--- src/rtl/sram_1rw_requester.sv ---
`default_nettype none
// ============================================================================
// Module   : sram_1rw_requester
// Purpose  : Initiator-side controller for the RW0_* port of a 1RW SRAM
//            wrapper. Turns a valid/ready request stream into SRAM accesses
//            and returns read data in order through a small response FIFO.
//            Read acceptance is credit-limited so the FIFO can never overflow.
// Optional : SRAM_REQ_ZERO_INIT_EN - when defined, the array is swept with
//            zero writes after reset before any request is accepted.
// Ports    : clock/reset          - clock, async active-high reset
//            req_*                - request stream (write/addr/wdata)
//            resp_*               - in-order read response stream
//            init_done            - array ready for traffic
//            RW0_*                - SRAM macro port (rdata valid 1 cycle
//                                   after a read enable)
// Revision : 1.0 - initial release
// ============================================================================
module sram_1rw_requester #(
  parameter int ADDR_W     = 14,
  parameter int DATA_W     = 64,
  parameter int RESP_DEPTH = 2
) (
  input  logic              clock,
  input  logic              reset,
  input  logic              req_valid,
  output logic              req_ready,
  input  logic              req_write,
  input  logic [ADDR_W-1:0] req_addr,
  input  logic [DATA_W-1:0] req_wdata,
  output logic              resp_valid,
  input  logic              resp_ready,
  output logic [DATA_W-1:0] resp_rdata,
  output logic              init_done,
  output logic              RW0_clk,
  output logic              RW0_en,
  output logic              RW0_wmode,
  output logic [ADDR_W-1:0] RW0_addr,
  output logic [DATA_W-1:0] RW0_wdata,
  input  logic [DATA_W-1:0] RW0_rdata
);

  localparam int PTR_W = $clog2(RESP_DEPTH);
  // Holds occupancy plus one in-flight read (up to RESP_DEPTH+1).
  localparam int CNT_W = $clog2(RESP_DEPTH + 2);
  localparam logic [CNT_W-1:0] C_DEPTH    = CNT_W'(RESP_DEPTH);
  localparam logic [PTR_W-1:0] C_LAST_PTR = PTR_W'(RESP_DEPTH - 1);

  logic              w_run;
  logic              w_init_active;
  logic [ADDR_W-1:0] w_init_addr;

`ifdef SRAM_REQ_ZERO_INIT_EN
  typedef enum logic [0:0] {
    ST_INIT = 1'b0,
    ST_RUN  = 1'b1
  } state_t;

  state_t            r_state;
  state_t            w_state_nxt;
  logic [ADDR_W-1:0] r_init_cnt;
  logic [ADDR_W-1:0] w_init_cnt_nxt;

  always_ff @(posedge clock or posedge reset) begin
    if (reset) begin
      r_state    <= ST_INIT;
      r_init_cnt <= '0;
    end else begin
      r_state    <= w_state_nxt;
      r_init_cnt <= w_init_cnt_nxt;
    end
  end

  always_comb begin
    w_state_nxt    = r_state;
    w_init_cnt_nxt = r_init_cnt;
    w_run          = 1'b0;
    w_init_active  = 1'b0;
    case (r_state)
      ST_INIT: begin
        w_init_active  = 1'b1;
        w_init_cnt_nxt = r_init_cnt + ADDR_W'(1);
        if (r_init_cnt == '1) begin
          w_state_nxt = ST_RUN;
        end
      end
      ST_RUN: begin
        w_run = 1'b1;
      end
      default: begin
        w_state_nxt = ST_INIT;
      end
    endcase
  end

  assign w_init_addr = r_init_cnt;
  assign init_done   = w_run;
`else
  assign w_run         = 1'b1;
  assign w_init_active = 1'b0;
  assign w_init_addr   = '0;
  assign init_done     = 1'b1;
`endif

  // --------------------------------------------------------------------------
  // Response FIFO and read credits
  // --------------------------------------------------------------------------
  logic              r_rd_inflight;
  logic [CNT_W-1:0]  r_count;
  logic [PTR_W-1:0]  r_wr_ptr;
  logic [PTR_W-1:0]  r_rd_ptr;
  logic [DATA_W-1:0] r_mem [RESP_DEPTH];

  logic              w_pop;
  logic [CNT_W-1:0]  w_credits;
  logic              w_rd_credit;
  logic              w_accept;
  logic              w_rd_accept;

  function automatic logic [PTR_W-1:0] f_ptr_inc(input logic [PTR_W-1:0] p);
    return (p == C_LAST_PTR) ? '0 : p + PTR_W'(1);
  endfunction

  assign resp_valid = (r_count != '0);
  assign resp_rdata = r_mem[r_rd_ptr];
  assign w_pop      = resp_valid & resp_ready;

  // A read is allowed at full credit if a slot is freed this same cycle.
  assign w_credits   = r_count + CNT_W'(r_rd_inflight);
  assign w_rd_credit = (w_credits < C_DEPTH) || ((w_credits == C_DEPTH) && w_pop);

  assign req_ready   = ~reset & w_run & (req_write | w_rd_credit);
  assign w_accept    = req_valid & req_ready;
  assign w_rd_accept = w_accept & ~req_write;

  // SRAM drive is combinational; reset gating makes RW0_en drop immediately.
  assign RW0_clk   = clock;
  assign RW0_en    = ~reset & (w_init_active | w_accept);
  assign RW0_wmode = ~reset & (w_init_active | req_write);
  assign RW0_addr  = reset ? '0 : (w_init_active ? w_init_addr : req_addr);
  assign RW0_wdata = (reset | w_init_active) ? '0 : req_wdata;

  always_ff @(posedge clock or posedge reset) begin
    if (reset) begin
      r_rd_inflight <= 1'b0;
      r_count       <= '0;
      r_wr_ptr      <= '0;
      r_rd_ptr      <= '0;
      for (int i = 0; i < RESP_DEPTH; i++) begin
        r_mem[i] <= '0;
      end
    end else begin
      r_rd_inflight <= w_rd_accept;
      // The SRAM presents read data the cycle after the enable.
      if (r_rd_inflight) begin
        r_mem[r_wr_ptr] <= RW0_rdata;
        r_wr_ptr        <= f_ptr_inc(r_wr_ptr);
      end
      if (w_pop) begin
        r_rd_ptr <= f_ptr_inc(r_rd_ptr);
      end
      case ({r_rd_inflight, w_pop})
        2'b10:   r_count <= r_count + CNT_W'(1);
        2'b01:   r_count <= r_count - CNT_W'(1);
        default: r_count <= r_count;
      endcase
    end
  end

endmodule
`default_nettype wire

--- config.mk ---
export PLATFORM = asap7
export DESIGN_NAME = sram_1rw_requester
export DESIGN_NICKNAME = d
export VERILOG_FILES = /design/src/rtl/sram_1rw_requester.sv
export SDC_FILE = /design/constraint.sdc
export NUM_CORES = 1
export LEC_CHECK = 0
export BUFFER_PORTS_ARGS = -buffer_cell BUFx2_ASAP7_75t_R
export CORE_MARGIN = 1
export CORE_UTILIZATION = 47
export CORNER = WC
export CTS_CLUSTER_DIAMETER = 25
export DETAILED_ROUTE_END_ITERATION = 12
export PLACE_DENSITY = 0.84
export SLEW_MARGIN = 20
export SYNTH_ARGS = -nofsm -noshare
export SYNTH_HDL_FRONTEND = slang
export SYNTH_SLANG_ARGS = --single-unit
--- constraint.sdc ---
# times in ps, capacitances in fF
create_clock -name clock -period 614 [get_ports clock]
set_input_delay 61.4 -clock clock [delete_from_list [all_inputs] [get_ports clock]]
set_output_delay 61.4 -clock clock [all_outputs]
set_load 2 [all_outputs]
==> results by group, run 1 <==
STA
  – Count of pins over their slew limit: 0
  – Worst Skew: 7.43 ps
  – Hold Vio Cnt, Final: 0
  – Rel. slew slack: 0.258
  – WHS: 13.1 ps
  – Fmax: 1840 MHz
  – Worst-Margin Slew: 237 ps
  – Fin crit period: about 540 ps
  – Final TNS setup: 0 ps
  – Finish-stage setup viols: 0
  – RSZ-0062 raised after global routing: no
  – Tcrit/Tclk final: 0.884

Synth
  – Yosys reg bits: about 130
  – Yosys cell types: 23
  – Ys Warns: 1
  – Post-synthesis sequential area ratio: 0.466
  – Syn Inst Count: 814
  – Synth Cell Area: 108 µm²
  – Syn Area/Cell: 0.133 µm²

Floorplanning
  – Overall die height: ~17 µm
  – Die Wd: around 17 µm
  – Io pins: roughly 300
  – Core area: about 220 µm²
  – Core Rows: 55
  – Die ar.: 295 µm²
  – Initial Utilization: 0.482

CTS
  – CTS resizes: 0
  – CTS Buf Count: 17
  – Clock buffer depth: 2
  – CTS root buf: BUFx4
  – TritonCTS clock tree: built
  – H-tree depth: 4
  – Worst-skew pair later-pin latency: 123 ps
  – Clk slew on worst S/H paths: around 23 ps

GRT
  – Global-route wire length before repair: 4180 µm
  – Pin count of the biggest net entering global routing: between 90 and 100
  – Vias in the first global route: approximately 8600
  – Total GRT Usage: 0.108
  – Total congestion overflow: 0

Drt
  – Vias per Instance: about 6.2
  – Total wire length: 2650 µm
  – DRT antenna net count: 0
  – M3 Routed Length: 1220 µm
  – Routed WL per cell: 1.81 µm
  – DR vias: roughly 9000
  – M4 Routed Length: 444 µm
  – DRC viols: 0
  – DRT M2 WL: 872 µm
  – Pre-antenna DRT Iters: 4
  – Iteration-0 DRC Markers: around 180

Pwr
  – Worst vdd rail ir drop: between 3000 and 4000 µV
  – Power Density: 8050 nW/µm²
  – Total chip power: 1.20 mW
  – P_leak: 1520 nW

Flow run
  – MaxCap Viol Count: 0

Placed design
  – Hpwl dp: 1770 µm
  – PortBufs: 293
  – Gp weighted congestion: 0.655

Status
  – Status: complete, no violations

Worst setup path
  – Reg2reg start: r_rd_inflight
  – Reg2reg end: r_mem[46]
  – Worst setup EP type: output pin
  – Reg2reg path depth: 4
  – Critical path type: reg -> out
  – Worst path required time: 553 ps
  – Flop2flop setup slack: 167 ps
  – Critical Path AT: 481 ps
  – CP startpoint kind: flip-flop
  – Critical path peak fanout: 40

Hold path
  – Worst Hold Path EP: r_rd_ptr
  – Hold Crit Class: in -> reg
  – WHS Path Cells: 3
  – Min-delay src: resp_ready

Final layout
  – Layout Nets: 1491
  – Area delta synth->final: 37.9%
  – Ratio of cells with drive above 1 in the final layout: 0.555
  – Ant diodes: 0
  – Layout filler cell count: approximately 1100
synthesized netlist by cell type:
cell         count  area, µm²
OA21x2         193       19.7
DFFASRHQNx1    133       50.4
INVx1          132       5.77
NAND2x1        131       11.5
AND2x2          81       7.09
OR3x1           67       5.86
BUFx2           35       2.55
BUFx3           14       1.22
BUFx12f          7       1.84
AND3x1           4      0.350
BUFx4f           2      0.233
BUFx6f           2      0.292
OR4x1            2      0.204
XNOR2x2          2      0.321
AND2x4           1      0.146
AND4x1           1      0.102
INVx2            1     0.0583
NOR2x1           1     0.0875
OA211x2          1      0.117
OR2x2            1     0.0875
OR2x6            1      0.175
TIEHIx1          1     0.0437
XOR2x2           1      0.160
per-layer routing:
metal / track usage / vias to the layer above / share of wire
M1: - / 3457 / -
M7: 0 / - / 0
M3: 0.206 / 790 / 0.46
M4: 0.0627 / 124 / 0.17
M5: 0.0341 / 0 / 0.042
M6: 0 / 0 / 0
M2: 0.230 / 4667 / 0.33
area by class of cell:
cell class | instances | area, µm² | area share
clock inverters | 12 | 1.31 | 0.00879
tie cells | 134 | 5.86 | 0.0393
inverters | 133 | 5.88 | 0.0394
clock buffers | 21 | 4.05 | 0.0271
flip-flops and latches | 133 | 50.4 | 0.338
repair buffers | 437 | 32.7 | 0.219
well taps | 110 | 3.21 | 0.0215
multi-input cells | 487 | 45.9 | 0.307
layout by cell type, fill, tap and decap left out, types with 4 or more instances in the layout:
master and count:
AND3x1 4, OA21x2 193, INVx5 4, INVx3 4, BUFx2 428, BUFx10 19
OR3x1 67, TIEHIx1 134, INVx1 131, AND2x2 81, NAND2x1 131, DFFASRHQNx1 133
repair_timing:
action                    in CTS  in global routing
hold endpoints to repair      73                  7
hold buffers                 124                  7
setup buffers                  0                  0
worst max-delay path, cell delays in order, from the launching register on:
cell         delay (ps)
DFFASRHQNx1          93
BUFx5                51
BUFx16f              41
BUFx16f              50
NAND2x1              30
OA21x2               35
BUFx2                31
state kept, by name (all words and copies together) (netlist names):
signal / count
r_count: 2
r_mem: 128
r_rd_inflight: 1
r_rd_ptr: 1
r_wr_ptr: 1
through the flow:
step           utilization  instance area [µm²]  cells  setup slack (ps)
6_report             0.665                  149   1467              71.3
5_1_grt              0.665                  149   1467              58.1
4_1_cts              0.660                  148   1458              79.5
3_5_place_dp         0.596                  134   1302               176
3_3_place_gp         0.596                  134   1302               181
2_1_floorplan            -                  114    947               101
power breakdown:
group | total, mW | switching [mW] | internal [mW]
clock | 0.205 | 0.0897 | 0.115
combinational | 0.567 | 0.254 | 0.311
sequential | 0.430 | 0.0728 | 0.357
cells by family after synthesis:
kind of cell,after synthesis,synth area share
AND/OR/NAND/NOR,290,0.236
AO/OA/AOI/OAI,194,0.183
buffers and inverters,193,0.111
flip-flops,133,0.466
XOR/XNOR,3,0.00444
other,1,0.000404
worst max-delay path by stage:
stage / start / to / slack, ps / depth (start not counted)
after floorplan: reset / RW0_wdata[31] / 101 / 4
after global placement: r_rd_inflight / r_mem[46] / 181 / 4
after detailed placement: r_rd_inflight / r_mem[47] / 176 / 4
after CTS: r_rd_ptr / resp_rdata[22] / 80 / 4
after global routing: r_rd_ptr / resp_rdata[35] / 58 / 6
final: r_rd_ptr / resp_rdata[36] / 71 / 6
Power figures use the tool's default switching activity.
==> inputs of run 2 (changes only) <==
--- a/config.mk
+++ b/config.mk
@@ -6,6 +6,7 @@
 export NUM_CORES = 1
 export LEC_CHECK = 0
 export BUFFER_PORTS_ARGS = -buffer_cell BUFx2_ASAP7_75t_R
+export CORE_ASPECT_RATIO = 0.5
 export CORE_MARGIN = 1
 export CORE_UTILIZATION = 47
 export CORNER = WC
==> results by group, run 2 (synthesis results as in run 1) <==
Worst setup path
  – Flop2flop setup slack: around 140 ps
  – Worst setup EP type: output pin
  – Worst path required time: 553 ps
  – Critical path peak fanout: 76
  – Crit path from: r_rd_ptr
  – Critical path type: reg -> out
  – Critical-path top delay cell: DFFASRHQNx1
  – Reg2reg end: r_mem[15]
  – CP startpoint kind: flip-flop
  – Critical Path AT: 456 ps
  – Reg2reg start: r_rd_inflight
  – Termination of the worst setup path: resp_rdata[34]
  – Critical path depth: 4
  – CP Buf/Inv Count: 2
  – CP delay by family, top: buffers and inverters
  – Crit path cell chain: BUFx6f, NAND2x1, OA21x2, BUFx2
  – Reg2reg path depth: 5
  – Slowest Stage Delay on Critical Path: 97 ps

Final layout
  – Ratio of cells with drive above 1 in the final layout: 0.531
  – Layout Nets: between 1000 and 1500
  – Commonest non-fill, non-tap cell in the layout: BUFx2
  – Biggest register: r_mem
  – Area delta synth->final: 34.6%
  – Non-Filler Instances: 1366
  – Layout filler cell count: 1134
  – Largest regs: r_mem: 128 flops, r_count: 2 flops
  – Number of flip-flops in the largest register: 128
  – Area of the multi-input gates: approximately 46 µm²
  – Ant diodes: 0
  – Seq. cell area: 50.4 µm²
  – Commonest non-fill, non-tap cells in the layout: BUFx2, OA21x2, TIEHIx1, DFFASRHQNx1

Drt
  – DRT antenna net count: 0
  – Vias per Instance: 6.39
  – Total wire length: 2700 µm
  – Routed WL per cell: 1.97 µm
  – DRC viols: 0
  – Pre-antenna DRT Iters: 4
  – DR vias: 8730
  – Iteration-0 DRC Markers: 184

CTS
  – H-tree depth: 4
  – Clock buffer depth: 2
  – Post-CTS Setup Bufs: 0
  – Worst-skew pair later-pin latency: 113 ps
  – TritonCTS clock tree: built
  – CTS Buf Count: 17
  – CTS root buf: BUFx8
  – Clk slew on worst S/H paths: 18 ps

Pwr
  – Worst vdd rail ir drop: ~4200 µV
  – Sw Ratio: 0.322
  – Seq pwr share: 0.335
  – Comb power frac: 0.428
  – Clock share of power: 0.237
  – Power Density: roughly 9000 nW/µm²
  – P_leak: approximately 1500 nW
  – Internal Power: 0.871 mW
  – Net switching power: 0.414 mW

Floorplanning
  – Initial Utilization: 0.480
  – Die ar.: roughly 300 µm²
  – Overall die height: 12.7 µm
  – Io pins: just under 300
  – Core Rows: 39
  – Die Wd: 23.5 µm
  – Core area: 226 µm²

GRT
  – Total GRT Usage: 0.109
  – Vias in the first global route: 8610
  – Total congestion overflow: 0
  – Global-route wire length before repair: approximately 4200 µm
  – Pin count of the biggest net entering global routing: 86

STA
  – Final TNS setup: 0 ps
  – Hold Vio Cnt, Final: 0
  – Tcrit/Tclk final: 0.843
  – Count of pins over their slew limit: 0
  – Rel. slew slack: 0.225
  – Fmax: between 1500 and 2000 MHz
  – Worst Skew: 10.5 ps
  – Fin crit period: 518 ps
  – Finish-stage setup viols: 0
  – Worst-Margin Slew: 248 ps
  – RSZ-0062 raised after global routing: no

Status
  – Status: complete, no violations

Placed design
  – Gp weighted congestion: approximately 0.61
  – Cells after DPL: 1268
  – Hpwl dp: 1920 µm
  – PortBufs: roughly 300

Flow run
  – MaxCap Viol Count: 0

Hold path
  – Hold Crit Class: in -> reg
==> run 2: changes by cell type in the layout (fill, tap and decap cells not counted), sizes merged <==
cell / previous run / this run
INV: 144 / 135
CKINVDC: 1 / 0
BUF: 458 / 399
==> run 2: worst min-delay path by stage <==
stage | end | from | depth (start not counted) | slack, ps
after floorplan | r_mem[0] | RW0_rdata[0] | 1 | 76
after global placement | RW0_clk | clock | 1 | 86
after detailed placement | RW0_clk | clock | 1 | 86
after CTS | r_rd_inflight | req_write | 4 | 8
after global routing | r_rd_inflight | req_write | 4 | 8
final | r_rd_inflight | req_write | 4 | 8
==> run 2: layer usage <==
metal  global-route usage  wire length [µm]  up-vias
M6                      0                 0        0
M3                  0.226              1350      639
M7                      0                 0        -
M1                      -                 -     3319
M2                  0.211               831     4563
M4                 0.0530               337      209
M5                 0.0488               175        0
==> run 2: cell type report <==
| type | count | area share |
|---|---|---|
| Tap cell | 78 | 0.0156 |
| Tie cell | 134 | 0.0402 |
| Sequential cell | 133 | 0.346 |
| Multi-Input combinational cell | 487 | 0.315 |
| Clock inverter | 2 | 0.00100 |
| Clock buffer | 31 | 0.0544 |
| Timing Repair Buffer | 368 | 0.188 |
| Inverter | 133 | 0.0403 |
==> run 2: stage by stage <==
stage	setup slack [ps]	power, mW	utilization	instance area, µm²	hold slack, ps
2_1_floorplan	101	0.851	-	114	76.2
3_3_place_gp	172	0.973	0.588	133	86.0
3_5_place_dp	166	0.981	0.588	133	86.0
4_1_cts	96.7	1.29	0.644	145	8.40
5_1_grt	92.9	1.33	0.646	146	7.81
6_report	96.3	1.29	0.646	146	8.16
==> run 2: worst reg2reg max path: cells and delay by family (launching register included) <==
| kind | cells | stage delay, ps |
|---|---|---|
| compound gates | 1 | 35 |
| buf+inv | 2 | 153 |
| flops | 1 | 129 |
| simple gates | 2 | 118 |
==> run 2: power groups by stage <==
stage	Clock, mW	Combinational (mW)	Sequential (mW)
floorplan	0.00262	0.425	0.424
global placement	0.00262	0.539	0.431
detailed placement	0.00262	0.545	0.434
CTS	0.306	0.553	0.431
global route	0.314	0.580	0.437
finish	0.305	0.550	0.431
==> run 2: repair_timing <==
action / in CTS / in global routing
setup endpoints to repair: 0 / 0
hold endpoints to repair: 65 / 0
hold buffers: 65 / 0
resized for setup: 0 / 0
==> inputs of run 3 (changes only) <==
==> constraint.sdc (replaced) <==
# times in ps, capacitances in fF
create_clock -name clock -period 470 [get_ports clock]
set_input_delay 47 -clock clock [delete_from_list [all_inputs] [get_ports clock]]
set_output_delay 47 -clock clock [all_outputs]
set_load 2 [all_outputs]
==> results by group, run 3 (synthesis results as in run 1) <==
Status
  – Status: finished, violations left
  – Failing checks: negative setup slack

Final layout
  – Commonest non-fill, non-tap cell in the layout: BUFx2
  – Number of flip-flops in the largest register: 128
  – Ant diodes: 0
  – Biggest register: r_mem
  – Non-Filler Instances: 1431
  – Ratio of cells with drive above 1 in the final layout: 0.554
  – Area delta synth->final: 39.0%
  – Largest regs: r_mem: 128 flops, r_count: 2 flops
  – Layout filler cell count: 1046
  – Commonest non-fill, non-tap cells in the layout: BUFx2, OA21x2, TIEHIx1, DFFASRHQNx1, INVx1
  – Layout Nets: 1487
  – Fin area: 150 µm²

CTS
  – TritonCTS clock tree: built
  – Clk slew on worst S/H paths: 17 ps
  – CTS Buf Count: 17
  – H-tree depth: 4
  – CTS root buf: BUFx8
  – Clock buffer depth: 2
  – Worst-skew pair later-pin latency: about 110 ps

Floorplanning
  – Die ar.: between 200 and 300 µm²
  – Io pins: 295
  – Overall die height: ~13 µm
  – Initial Utilization: 0.480
  – Core area: 226 µm²
  – Core Rows: 39
  – Die Wd: 23.5 µm

GRT
  – Pin count of the biggest net entering global routing: 85
  – Total congestion overflow: 0
  – Total GRT Usage: 0.111
  – Global-route wire length before repair: 4370 µm
  – Vias in the first global route: 9080

Drt
  – DR vias: 9147
  – DRT antenna net count: 0
  – Total wire length: 2770 µm
  – Vias per Instance: between 6 and 7
  – Routed WL per cell: 1.93 µm
  – Iteration-0 DRC Markers: ~130
  – DRC viols: 0
  – Pre-antenna DRT Iters: 4

Pwr
  – Worst vdd rail ir drop: 6110 µV
  – P_leak: 1590 nW
  – Total chip power: around 1.7 mW
  – Power Density: roughly 11000 nW/µm²

Worst setup path
  – Critical path peak fanout: 73
  – Critical path type: reg -> out
  – CP startpoint kind: flip-flop
  – Worst setup EP type: output pin
  – Critical Path AT: about 440 ps
  – Worst path required time: roughly 420 ps

Placed design
  – Gp weighted congestion: 0.616
  – Place WS: roughly 75 ps
  – Placed Area: 134 µm²
  – PortBufs: just under 300
  – Cells after DPL: 1275
  – Hpwl dp: around 1900 µm

STA
  – Worst Skew: slightly below 9 ps
  – Fin crit period: ~480 ps
  – Post-route setup slack: -12.7 ps
  – Count of pins over their slew limit: 0
  – Tcrit/Tclk final: 1.03
  – Fmax: 2070 MHz
  – RSZ-0062 raised after global routing: yes
  – Rel. slew slack: 0.279
  – Worst-Margin Slew: approximately 230 ps
  – WHS: 2.59 ps
  – Finish-stage setup viols: 27
  – Hold Vio Cnt, Final: 0

Hold path
  – Hold Crit Class: in -> reg

Flow run
  – MaxCap Viol Count: 0
run 3: changes by cell type in the layout (fill, tap and decap cells not counted), sizes merged:
cell	before	now
BUF	399	460
INV	135	139
run 3: timing repair:
| item | CTS | global route |
|---|---|---|
| endpoints found under the setup margin | 26 | 52 |
| gates resized for setup | 1 | 8 |
| hold endpoints to repair | 66 | 7 |
| pin swaps | 0 | 1 |
| hold buffers | 110 | 7 |
| setup buffers | 5 | 1 |
run 3: area by class of cell:
type / count / area, µm² / area share
Clock buffer: 27 / 6.71 / 0.0446
Clock inverter: 6 / 0.452 / 0.00300
Inverter: 133 / 5.88 / 0.0390
Multi-Input combinational cell: 487 / 45.9 / 0.305
Sequential cell: 133 / 50.4 / 0.335
Tap cell: 78 / 2.27 / 0.0151
Tie cell: 134 / 5.86 / 0.0389
Timing Repair Buffer: 433 / 33.0 / 0.219
run 3: where the power goes:
| part | internal [mW] | leakage [nW] | switching [mW] |
|---|---|---|---|
| clock network | 0.236 | 149 | 0.120 |
| logic | 0.403 | 1090 | 0.333 |
| registers | 0.468 | 352 | 0.0960 |
run 3: routing by layer:
metal	up-vias	GRT usage	wire length [µm]
M6	0	0	0
M7	-	0	0
M3	794	0.233	1370
M4	192	0.0520	388
M1	3449	-	-
M5	0	0.0435	163
M2	4712	0.220	844
run 3: worst max-delay path, cell delays in order (launching register included):
cell and delay, ps:
DFFASRHQNx1 113, BUFx16f 59, NAND2x1 45, OA21x2 39, BUFx2 32
run 3: final timing paths:
check / slack (ps) / endpoint / cells past startpoint / startpoint
worst max register to register: 52 / r_mem[34] / 5 / r_rd_inflight
max in group asynchronous: 254 / r_mem[39] / 4 / reset
min in group asynchronous: 60 / r_mem[3] / 3 / reset
worst min register to register: 103 / r_mem[6] / 2 / r_mem[6]
worst min-delay path: 3 / r_mem[63] / 3 / RW0_rdata[63]
worst max-delay path: -13 / resp_rdata[29] / 4 / r_rd_ptr
run 3: metrics by stage:
step	setup TNS [ps]	util
5_1_grt	-225	0.667
3_3_place_gp	0	0.592
6_report	-159	0.667
2_1_floorplan	0	-
4_1_cts	-12.1	0.661
3_5_place_dp	0	0.592
